===== src/rtl/ps2_kb_rx.sv =====
// ps2_kb_rx: PS/2 keyboard receiver running entirely on the system clock.
// PS2_CLK/PS2_DAT are synchronized, and falling edges of the keyboard clock
// are detected and used to deframe 11-bit frames (start, 8 data LSB first,
// odd parity, stop). An inter-edge timeout aborts stalled frames. Good bytes
// feed an E0/F0 prefix decoder. Its make/break events go into a
// first-word-fall-through FIFO.
//
// Optional build macro PS2_KB_ASCII_EN: the decoder output is translated to
// ASCII, with shift tracking. Only mapped make events are queued. When the
// macro is undefined, every decoded event is queued raw with its ext/brk flags.
//
// Handshake: VALID means the FIFO holds at least one entry, and DATA_OUT,
// IS_BREAK and IS_EXT show that head entry. A cycle with RD_EN=1 and VALID=1
// pops the head on the next rising CLK. RD_EN while VALID=0 has no effect.
// The receiver has no backpressure: an event that arrives while the FIFO is
// full is dropped, and OVERFLOW is latched.

module ps2_kb_rx #(
  parameter int CLK_HZ      = 50000000,
  parameter int TIMEOUT_US  = 2000,
  parameter int FIFO_DEPTH  = 16,
  parameter int SYNC_STAGES = 2
) (
  input  logic       CLK,
  input  logic       RST,
  input  logic       PS2_CLK,
  input  logic       PS2_DAT,
  input  logic       RD_EN,
  output logic       VALID,
  output logic [7:0] DATA_OUT,
  output logic       IS_BREAK,
  output logic       IS_EXT,
  output logic       FULL,
  output logic       OVERFLOW,
  output logic       FRAME_ERR
);

  // Frame timeout in system clock cycles, plus the counter width.
  localparam int TIMEOUT_CYC = CLK_HZ / 1000000 * TIMEOUT_US;
  localparam int TW          = $clog2(TIMEOUT_CYC + 1);
  // FIFO pointer and occupancy widths.
  localparam int AW          = $clog2(FIFO_DEPTH);
  localparam int CW          = AW + 1;

  typedef enum logic [1:0] {
    RX_IDLE,
    RX_SHIFT,
    RX_PARITY,
    RX_STOP
  } rx_state_t;

  typedef enum logic [1:0] {
    DEC_BASE,
    DEC_GOT_E0,
    DEC_GOT_F0,
    DEC_GOT_E0F0
  } dec_state_t;

  // ---------------------------------------------------------------------
  // Input synchronizers and falling-edge detect
  // ---------------------------------------------------------------------
  logic [SYNC_STAGES-1:0] clk_sync;
  logic [SYNC_STAGES-1:0] dat_sync;
  logic                   clk_prev;
  logic                   clk_s;
  logic                   dat_s;
  logic                   fall;

  assign clk_s = clk_sync[SYNC_STAGES-1];
  assign dat_s = dat_sync[SYNC_STAGES-1];
  // A fall is a synchronized 1 -> 0 change between consecutive CLK cycles.
  assign fall  = clk_prev & ~clk_s;

  // Synchronizer chains idle high, which matches the PS/2 bus at rest.
  always_ff @(posedge CLK) begin
    if (RST) begin
      clk_sync <= '1;
      dat_sync <= '1;
      clk_prev <= 1'b1;
    end else begin
      clk_sync <= {clk_sync[SYNC_STAGES-2:0], PS2_CLK};
      dat_sync <= {dat_sync[SYNC_STAGES-2:0], PS2_DAT};
      clk_prev <= clk_s;
    end
  end

  // ---------------------------------------------------------------------
  // Frame receiver
  // ---------------------------------------------------------------------
  rx_state_t     rx_state;
  rx_state_t     rx_next;
  logic [7:0]    shreg;
  logic [2:0]    bitcnt;
  logic          par_ok;
  logic [TW-1:0] tcnt;
  logic          timeout;
  logic          rx_err;
  logic          byte_valid;

  // A fall resets the counter in the same cycle, so a fall always wins
  // over a timeout that would otherwise fire in that cycle.
  assign timeout = (rx_state != RX_IDLE) && !fall && (tcnt == TW'(TIMEOUT_CYC));

  // Receiver state register.
  always_ff @(posedge CLK) begin
    if (RST) rx_state <= RX_IDLE;
    else     rx_state <= rx_next;
  end

  // Receiver next state, byte delivery and error detection.
  always_comb begin
    rx_next    = rx_state;
    rx_err     = 1'b0;
    byte_valid = 1'b0;
    case (rx_state)
      RX_IDLE: begin
        if (fall) begin
          if (!dat_s) rx_next = RX_SHIFT;
          else        rx_err  = 1'b1;
        end
      end
      RX_SHIFT: begin
        if (fall && bitcnt == 3'd7) rx_next = RX_PARITY;
      end
      RX_PARITY: begin
        if (fall) rx_next = RX_STOP;
      end
      RX_STOP: begin
        if (fall) begin
          rx_next = RX_IDLE;
          if (dat_s && par_ok) byte_valid = 1'b1;
          else                 rx_err     = 1'b1;
        end
      end
      default: rx_next = RX_IDLE;
    endcase
    if (timeout) begin
      rx_next = RX_IDLE;
      rx_err  = 1'b1;
    end
  end

  // Shift register, bit counter, parity result and inter-edge timer.
  always_ff @(posedge CLK) begin
    if (RST) begin
      shreg  <= '0;
      bitcnt <= '0;
      par_ok <= 1'b0;
      tcnt   <= '0;
    end else begin
      if (rx_state == RX_IDLE || fall) tcnt <= '0;
      else if (tcnt != TW'(TIMEOUT_CYC)) tcnt <= tcnt + TW'(1);
      if (fall) begin
        case (rx_state)
          RX_IDLE:   bitcnt <= '0;
          RX_SHIFT: begin
            shreg  <= {dat_s, shreg[7:1]};
            bitcnt <= bitcnt + 3'd1;
          end
          // Odd parity: data plus parity bit must have an odd number of ones.
          RX_PARITY: par_ok <= ^{shreg, dat_s};
          default: ;
        endcase
      end
    end
  end

  // FRAME_ERR is registered so that it is a clean single-cycle pulse.
  always_ff @(posedge CLK) begin
    if (RST) FRAME_ERR <= 1'b0;
    else     FRAME_ERR <= rx_err;
  end

  // ---------------------------------------------------------------------
  // E0/F0 prefix decoder
  // ---------------------------------------------------------------------
  dec_state_t dec_state;
  dec_state_t dec_next;
  logic       ev_valid;
  logic       ev_ext;
  logic       ev_brk;
  logic [7:0] ev_code;

  assign ev_code = shreg;

  // Decoder state register. Frame errors leave it untouched.
  always_ff @(posedge CLK) begin
    if (RST) dec_state <= DEC_BASE;
    else     dec_state <= dec_next;
  end

  // Decoder next state and event emission on each good byte.
  always_comb begin
    dec_next = dec_state;
    ev_valid = 1'b0;
    ev_ext   = 1'b0;
    ev_brk   = 1'b0;
    if (byte_valid) begin
      case (dec_state)
        DEC_BASE: begin
          if (ev_code == 8'hE0)      dec_next = DEC_GOT_E0;
          else if (ev_code == 8'hF0) dec_next = DEC_GOT_F0;
          else                       ev_valid = 1'b1;
        end
        DEC_GOT_E0: begin
          // A repeated E0 is not a prefix here; it is emitted as a code.
          if (ev_code == 8'hF0) begin
            dec_next = DEC_GOT_E0F0;
          end else begin
            ev_valid = 1'b1;
            ev_ext   = 1'b1;
            dec_next = DEC_BASE;
          end
        end
        DEC_GOT_F0: begin
          ev_valid = 1'b1;
          ev_brk   = 1'b1;
          dec_next = DEC_BASE;
        end
        DEC_GOT_E0F0: begin
          ev_valid = 1'b1;
          ev_ext   = 1'b1;
          ev_brk   = 1'b1;
          dec_next = DEC_BASE;
        end
        default: dec_next = DEC_BASE;
      endcase
    end
  end

  // ---------------------------------------------------------------------
  // Event to FIFO entry
  // ---------------------------------------------------------------------
  logic       push;
  logic [9:0] push_data;

`ifdef PS2_KB_ASCII_EN
  logic       lshift_held;
  logic       rshift_held;
  logic [9:0] map_res;

  // Returns {mapped, is_letter, lower-case ASCII} for a set-2 scancode.
  function automatic logic [9:0] map_key(input logic [7:0] sc);
    logic [9:0] r;
    r = '0;
    case (sc)
      8'h1C: r = {2'b11, 8'h61}; 8'h32: r = {2'b11, 8'h62};
      8'h21: r = {2'b11, 8'h63}; 8'h23: r = {2'b11, 8'h64};
      8'h24: r = {2'b11, 8'h65}; 8'h2B: r = {2'b11, 8'h66};
      8'h34: r = {2'b11, 8'h67}; 8'h33: r = {2'b11, 8'h68};
      8'h43: r = {2'b11, 8'h69}; 8'h3B: r = {2'b11, 8'h6A};
      8'h42: r = {2'b11, 8'h6B}; 8'h4B: r = {2'b11, 8'h6C};
      8'h3A: r = {2'b11, 8'h6D}; 8'h31: r = {2'b11, 8'h6E};
      8'h44: r = {2'b11, 8'h6F}; 8'h4D: r = {2'b11, 8'h70};
      8'h15: r = {2'b11, 8'h71}; 8'h2D: r = {2'b11, 8'h72};
      8'h1B: r = {2'b11, 8'h73}; 8'h2C: r = {2'b11, 8'h74};
      8'h3C: r = {2'b11, 8'h75}; 8'h2A: r = {2'b11, 8'h76};
      8'h1D: r = {2'b11, 8'h77}; 8'h22: r = {2'b11, 8'h78};
      8'h35: r = {2'b11, 8'h79}; 8'h1A: r = {2'b11, 8'h7A};
      8'h45: r = {2'b10, 8'h30}; 8'h16: r = {2'b10, 8'h31};
      8'h1E: r = {2'b10, 8'h32}; 8'h26: r = {2'b10, 8'h33};
      8'h25: r = {2'b10, 8'h34}; 8'h2E: r = {2'b10, 8'h35};
      8'h36: r = {2'b10, 8'h36}; 8'h3D: r = {2'b10, 8'h37};
      8'h3E: r = {2'b10, 8'h38}; 8'h46: r = {2'b10, 8'h39};
      8'h5A: r = {2'b10, 8'h0A}; 8'h29: r = {2'b10, 8'h20};
      8'h66: r = {2'b10, 8'h08};
      default: r = '0;
    endcase
    return r;
  endfunction

  // Left (12) and right (59) shift are tracked separately; either one
  // held selects upper-case letters.
  always_ff @(posedge CLK) begin
    if (RST) begin
      lshift_held <= 1'b0;
      rshift_held <= 1'b0;
    end else if (ev_valid && !ev_ext) begin
      if (ev_code == 8'h12) lshift_held <= !ev_brk;
      if (ev_code == 8'h59) rshift_held <= !ev_brk;
    end
  end

  // Only non-extended makes of mapped keys produce an ASCII entry.
  always_comb begin
    map_res   = map_key(ev_code);
    push      = ev_valid && !ev_ext && !ev_brk && map_res[9];
    push_data = {2'b00, map_res[7:0]};
    if (map_res[8] && (lshift_held || rshift_held))
      push_data = {2'b00, map_res[7:0] - 8'h20};
  end
`else
  // Raw mode: every decoded event is queued with its flags.
  always_comb begin
    push      = ev_valid;
    push_data = {ev_ext, ev_brk, ev_code};
  end
`endif

  // ---------------------------------------------------------------------
  // First-word-fall-through event FIFO
  // ---------------------------------------------------------------------
  logic [9:0]    mem [FIFO_DEPTH];
  logic [AW-1:0] wptr;
  logic [AW-1:0] rptr;
  logic [CW-1:0] cnt;
  logic [9:0]    hold;
  logic [9:0]    head;
  logic          pop;
  logic          push_ok;

  assign VALID    = (cnt != '0);
  assign FULL     = (cnt == CW'(FIFO_DEPTH));
  assign pop      = RD_EN && VALID;
  // A pop in the same cycle frees a slot, so a push while full still fits.
  assign push_ok  = push && (!FULL || pop);
  // When empty, the outputs keep showing the entry popped last.
  assign head     = VALID ? mem[rptr] : hold;
  assign DATA_OUT = head[7:0];
  assign IS_BREAK = head[8];
  assign IS_EXT   = head[9];

  // Storage array write port.
  always_ff @(posedge CLK) begin
    if (push_ok) mem[wptr] <= push_data;
  end

  // Pointers, occupancy, last-popped holding register and sticky overflow.
  always_ff @(posedge CLK) begin
    if (RST) begin
      wptr     <= '0;
      rptr     <= '0;
      cnt      <= '0;
      hold     <= '0;
      OVERFLOW <= 1'b0;
    end else begin
      if (push_ok) wptr <= wptr + AW'(1);
      if (pop) begin
        rptr <= rptr + AW'(1);
        hold <= mem[rptr];
      end
      case ({push_ok, pop})
        2'b10:   cnt <= cnt + CW'(1);
        2'b01:   cnt <= cnt - CW'(1);
        default: cnt <= cnt;
      endcase
      if (push && !push_ok) OVERFLOW <= 1'b1;
    end
  end

endmodule


===== config.mk =====
export PLATFORM = asap7
export DESIGN_NAME = ps2_kb_rx
export DESIGN_NICKNAME = d
export VERILOG_FILES = /design/src/rtl/ps2_kb_rx.sv
export SDC_FILE = /design/constraint.sdc
export NUM_CORES = 1
export LEC_CHECK = 0
export ABC_AREA = 1
export CAP_MARGIN = 20
export CELL_PAD_IN_SITES_DETAIL_PLACEMENT = 1
export CELL_PAD_IN_SITES_GLOBAL_PLACEMENT = 1
export CORE_MARGIN = 3
export CORE_UTILIZATION = 50
export CORNER = TC
export DETAILED_ROUTE_END_ITERATION = 10
export DONT_BUFFER_PORTS = 1
export GPL_ROUTABILITY_DRIVEN = 0
export GPL_TIMING_DRIVEN = 0
export PLACE_DENSITY = 0.75
export SLEW_MARGIN = 10
export SYNTH_ARGS = -nofsm -noshare
export SYNTH_HDL_FRONTEND = slang
export SYNTH_SLANG_ARGS = --single-unit

===== constraint.sdc =====
# times in ps, capacitances in fF
create_clock -name CLK -period 440 [get_ports CLK]
set_clock_uncertainty 15 [all_clocks]
set_input_delay 22 -clock CLK [delete_from_list [all_inputs] [get_ports CLK]]
set_output_delay 22 -clock CLK [all_outputs]
set_load 5 [all_outputs]

* Word level (Yosys, flattened, before mapping)
Memories as Yosys holds them, arrays and structs flattened. A register that Yosys moved wholly into a read port is not among the register bits.
Index checks and enable logic that the tools add are counted.
W data, S select, Z words.
** Operators by class
- $add $sub $neg :: 6
- Eq/ne operators :: 20
- Multiplexer cells :: 34
- Bitwise gates (word level) :: 2
- Reductions and logical operators :: 27
** Operators by type and width (count)
- $add A17 B1 Y17 const B :: 1
- $eq A17 B17 Y1 const B :: 1
- $ne A17 B17 Y1 const B :: 1
- $eq A8 B8 Y1 const B :: 2
- $mux W1 :: 16
- $mux W2 :: 8
- $eq A2 B2 Y1 const B :: 5
- $mux W10 :: 1
- $ne A2 B2 Y1 const B :: 5
- $pmux W5 S2 :: 1
- $reduce_xor A9 Y1 :: 1
- $add A4 B1 Y4 const B :: 2
- $mux W4 :: 2
- $pmux W2 S4 :: 1
- $reduce_and A2 Y1 :: 4
- $logic_and A1 B1 Y1 :: 7
- $eq A2 B1 Y1 const B :: 3
- $pmux W2 S3 :: 1
- $pmux W3 S2 :: 1
- $reduce_bool A2 Y1 :: 3
- $reduce_or A2 Y1 :: 3
- $add A5 B1 Y5 const B :: 1
- $eq A5 B5 Y1 const B :: 1
- $reduce_and A5 Y1 :: 1
- 12 further kinds :: 17
** Word-level totals
- Bits in registers :: 63
- RAM bits :: 160
- Bits of input ports :: 5
- Output and inout port bits :: 14
- Word-level logic and storage cells :: 105
- Memories kept :: 1
** Memories
- mem :: depth 16, bits a word 10, read ports 1, clocked after Yosys merged registers in 1, wr ports 1, line 303 : logic [9:0] mem [FIFO_DEPTH];

* Longest topological paths before layout
- Word-level depth :: 8
- Gate-level depth with buffers :: 14
- Depth with buffers taken out :: 13

* Worst setup path after synthesis
Ideal clock, no wire load.
- Kind :: reg-to-reg
- Start point :: reg cnt[3]
- End point :: reg cnt[4]
- Library setup time :: 20.5 ps
- Arrival :: 348.2 ps
- Data required time :: 404.5 ps
- Setup slack :: 56.3 ps
- Stages on the path, launching flop included :: 14
- Buffers on the path :: 0
- Period minus slack after synthesis :: 383.7 ps
- Cells stage by stage :: DFFHQNx1 -> NAND2x1 -> NOR2x2 -> NAND2x1 -> NAND2x2 -> AOI21x1 -> FAx1 -> INVx1 -> AND3x1 -> OAI21x1 -> NAND2x1 -> NAND2x1 -> AND2x2 -> NOR2x1
** On the way
- Word-level cells in the longest chain between the ends :: 6
- Elaborated cells between the ends (all ways) :: 12
- Classes of those cells :: add/sub (2); eq/ne (3); mux (1); reduce/logical (6)
** Ends and longest elaborated chain
- from (decl) :: line 306 : logic [CW-1:0] cnt;
- from (signal assigned) :: line 343 : 2'b10: cnt <= cnt + CW'(1);
- from (signal assigned) :: line 344 : 2'b01: cnt <= cnt - CW'(1);
- from (signal assigned) :: line 345 : default: cnt <= cnt;
- $eq A5 B5 Y1 / $reduce_bool A5 Y1 (equally long branches) :: line 313, 312
- $logic_not A1 Y1 / $logic_and A1 B1 Y1 (equally long branches) :: line 316, 314
- $logic_or A1 B1 Y1 :: line 316 : assign push_ok = push && (!FULL || pop);
- $logic_and A1 B1 Y1 :: line 316
- $eq A2 B1 Y1 / $eq A2 B2 Y1 (equally long branches) :: line 342 : case ({push_ok, pop})
- $pmux W5 S2 / $reduce_bool A2 Y1 (equally long branches)
Parallel ways exist; a longest one is shown, timed or not.
A chain may end at the register's enable or synchronous reset.

==> results.ini <==
[job]
drv_cap = 0

[critical_path]
crit_fanout = 10
rr_endpoint = cnt[4]
slowest_delay_ps = 61
worstPathArrival_ps = 394
r2r_start = cnt[3]
path_buf_inv = 3
cpMaxStageDelayCell = DFFHQNx1
r2r_cells = 14
critPathCaptureType = output port
crit_family = compound AO/OA/AOI/OAI gates
crit_required_ps = 403
cp_common_cell = AO21x1
regToRegSetupSlack_ps = 29
crit_chain = BUFx6f, INVx8, BUFx6f, AO21x1, AO21x1, AO21x1, AOI21x1, NOR2x1, AOI21x1
crit_path_start_kind = flip-flop
worst-setup-path-type = reg2out

[drt]
firstDrtPassIters = 4
ant_nets = 0
via_per_inst = 7.88
drc_errors = 0
wire_per_inst_um = 2.92
drt_iter0_drc = 178
route.vias.total = 11800
drt_wl_total_um = 4350

[global_routing]
grt_use_m3 = 0.179
grt_pass1_vias = 10800
grt_use_m2 = 0.187
overflow = 0
grt.total_usage = 0.0828
grt_max_degree = 14
grt_pass1_wl_um = 6360
top_usage_layer = M2
gr-usage-m4 = 0.0161

[run_status]
status = complete, no violations

[timing]
fin_crit_sh = 0.980
hold_viol = 0
timing.final.crit_period_ps = 431
worst_pin_slew_ps = 116
rsz0062_at_grt = true
maxSlewViolCount = 0
final.setup.tns_ps = 0
finalSetupViolations = 0
fmax_ghz = 2.32
whs_ps = 9.27
max_slew_margin = 0.638

[yosys]
yosys-top-cells-area = DFFHQNx1 38%, AO21x1 13%, NAND3x1 11%
ys.flop_type = DFFHQNx1
synth_common_cells = 259 x AO21x1, 227 x DFFHQNx1, 130 x OAI21x1
synth_cell_types = 35
synth_area_leader_cell = DFFHQNx1
ys_seq_elements = 227
ys_async_sr_fraction = 0
synth_cells = 1260
ys_warn_count = 1
yosysMostFrequentCell = AO21x1
ys_seq_area_frac = 0.380
syn_nets = 1267
syn_avg_cell_area_sq_um = 0.138
yosysTopAreaCellShare = 0.380
synth_area_sq_um = 174

[final_layout]
instances_no_fill = 1491
drive_gt1_frac = 0.241
register_area_sq_um = 66.2
n_antenna_cell = 0
nets = 1341
multi_input_area_sq_um = 94.6
area_growth_pct = 9.53
n_fill_cell = 2290

[clock_tree]
clk_latency_ps = 103
cts_buffer_depth = 3
cts_sinks = 227
clkTransAtPathRegs_ps = 16
root_buffer = BUFx4
numCtsBuffers = 29
htreeDepth = 1
cts_tree = built

[floorplanning]
initial_core_util = 0.510
die-area_sq_um = 609
core_sq_um = 342
die-width_um = 24.7
num_io_pins = 19
dieHeight_um = 24.7
rows = 68

[pwr]
powerDensity_nw_per_um2 = 9250
power.leakage_uw = 0.194
vdd_drop_max_mv = 3.55
total_power_uw = 1770

[min_path]
hold_start = RD_EN
min_path_type = in2reg
hold_depth = 7
whs_endpoint = OVERFLOW

[placement]
dp.cells = 1396
dp_hpwl_um = 3100
port_buffers = 0

==> registers in the layout, summed over array words and instances (netlist names), named ones only <==
register   cells
dec_state      2
rx_state       2
clk_prev       1
dat_sync       2
FRAME_ERR      1
tcnt          17
rptr           4
hold          10
wptr           4
OVERFLOW       1
cnt            5
par_ok         1
bitcnt         3
ev_code        8
clk_sync       2
mem          160
==> metrics by stage <==
step	util	worst slack, ps	area [sq um]
after global placement	0.521	34.4	178
final	0.558	8.70	191
after global routing	0.558	-6.98	191
after CTS	0.553	2.62	189
after detailed placement	0.521	27.7	178
after floorplan	-	56.3	174
==> worst min-delay path, stage by stage <==
cell,delay (ps)
BUFx2,13
BUFx2,16
BUFx2,16
BUFx2,19
INVx1,13
AND3x1,18
OA21x2,23
==> cells in the final DEF (no fill, tap or decap) <==
master      n
AO21x1    259
DFFHQNx1  226
OAI21x1   130
NAND3x1   120
BUFx2      81
NAND2x1    75
INVx1      56
AOI21x1    48
NOR2x1     46
AND3x1     45
NAND2x2    34
BUFx3      32
BUFx6f     31
BUFx8      26
OA21x2     25
BUFx4f     22
AND2x2     15
AND2x4     11
XOR2x2      9
OR3x1       8
INVx2       8
NOR2x2      7
BUFx10      6
BUFx12f     4
NAND3x2     4
AND4x1      4
OR4x1       3
BUFx4       3
INVx3       2
OA211x2     2
AOI221x1    2
OR2x2       2
FAx1        2
INVx8       1
OAI22x1     1
OR5x1       1
AOI211x1    1
OA22x2      1
NOR3x1      1
DFFHQNx2    1
==> routing by layer <==
metal	wire length [um]	up-vias
M5	126	0
M7	0	-
M6	0	0
M2	1640	6700
M4	380	79
M1	-	4436
M3	2200	538
==> where the power goes <==
part	switching (uW)	total, uW	internal [uW]
logic	328	543	215
registers	15.8	664	648
clock network	233	559	326
==> cell type report <==
cell class / instances / area share
multi-input cells: 856 / 0.496
flip-flops and latches: 227 / 0.347
plain buffers: 110 / 0.0617
clock buffers: 52 / 0.0409
well taps: 136 / 0.0208
repair buffers: 43 / 0.0175
inverters: 67 / 0.0168
==> logic make-up (layout without fill, tap and decap cells) <==
logic type / after synthesis / in the layout / share of synthesized area
AND/OR/NAND/NOR: 376 / 376 / 0.262
adder cells (fa/ha/maj): 2 / 2 / 0.00234
AO/OA/AOI/OAI: 469 / 469 / 0.270
buffers and inverters: 177 / 272 / 0.0775
flip-flops: 227 / 227 / 0.380
XOR/XNOR: 9 / 9 / 0.00828
==> worst max-delay path by stage <==
stage | start | endpoint | slack (ps) | cells past startpoint
finish | flip-flop | DATA_OUT[3] | 9 | 9
global route | flip-flop | DATA_OUT[3] | -7 | 9
detailed placement | cnt[3] | cnt[4] | 28 | 13
CTS | flip-flop | DATA_OUT[1] | 3 | 9
floorplan | cnt[3] | cnt[4] | 56 | 13
global placement | ev_code[5] | cnt[3] | 34 | 14
==> what timing repair did <==
item	4_1_cts	5_1_grt
cloned	0	1
endpoints found under the setup margin	10	12
resized for setup	35	25
setup buffers	3	11
hold buffers	28	0
endpoints found under the hold margin	55	0
pin swaps	7	10
Note: power is estimated with default switching activity, not from simulation.
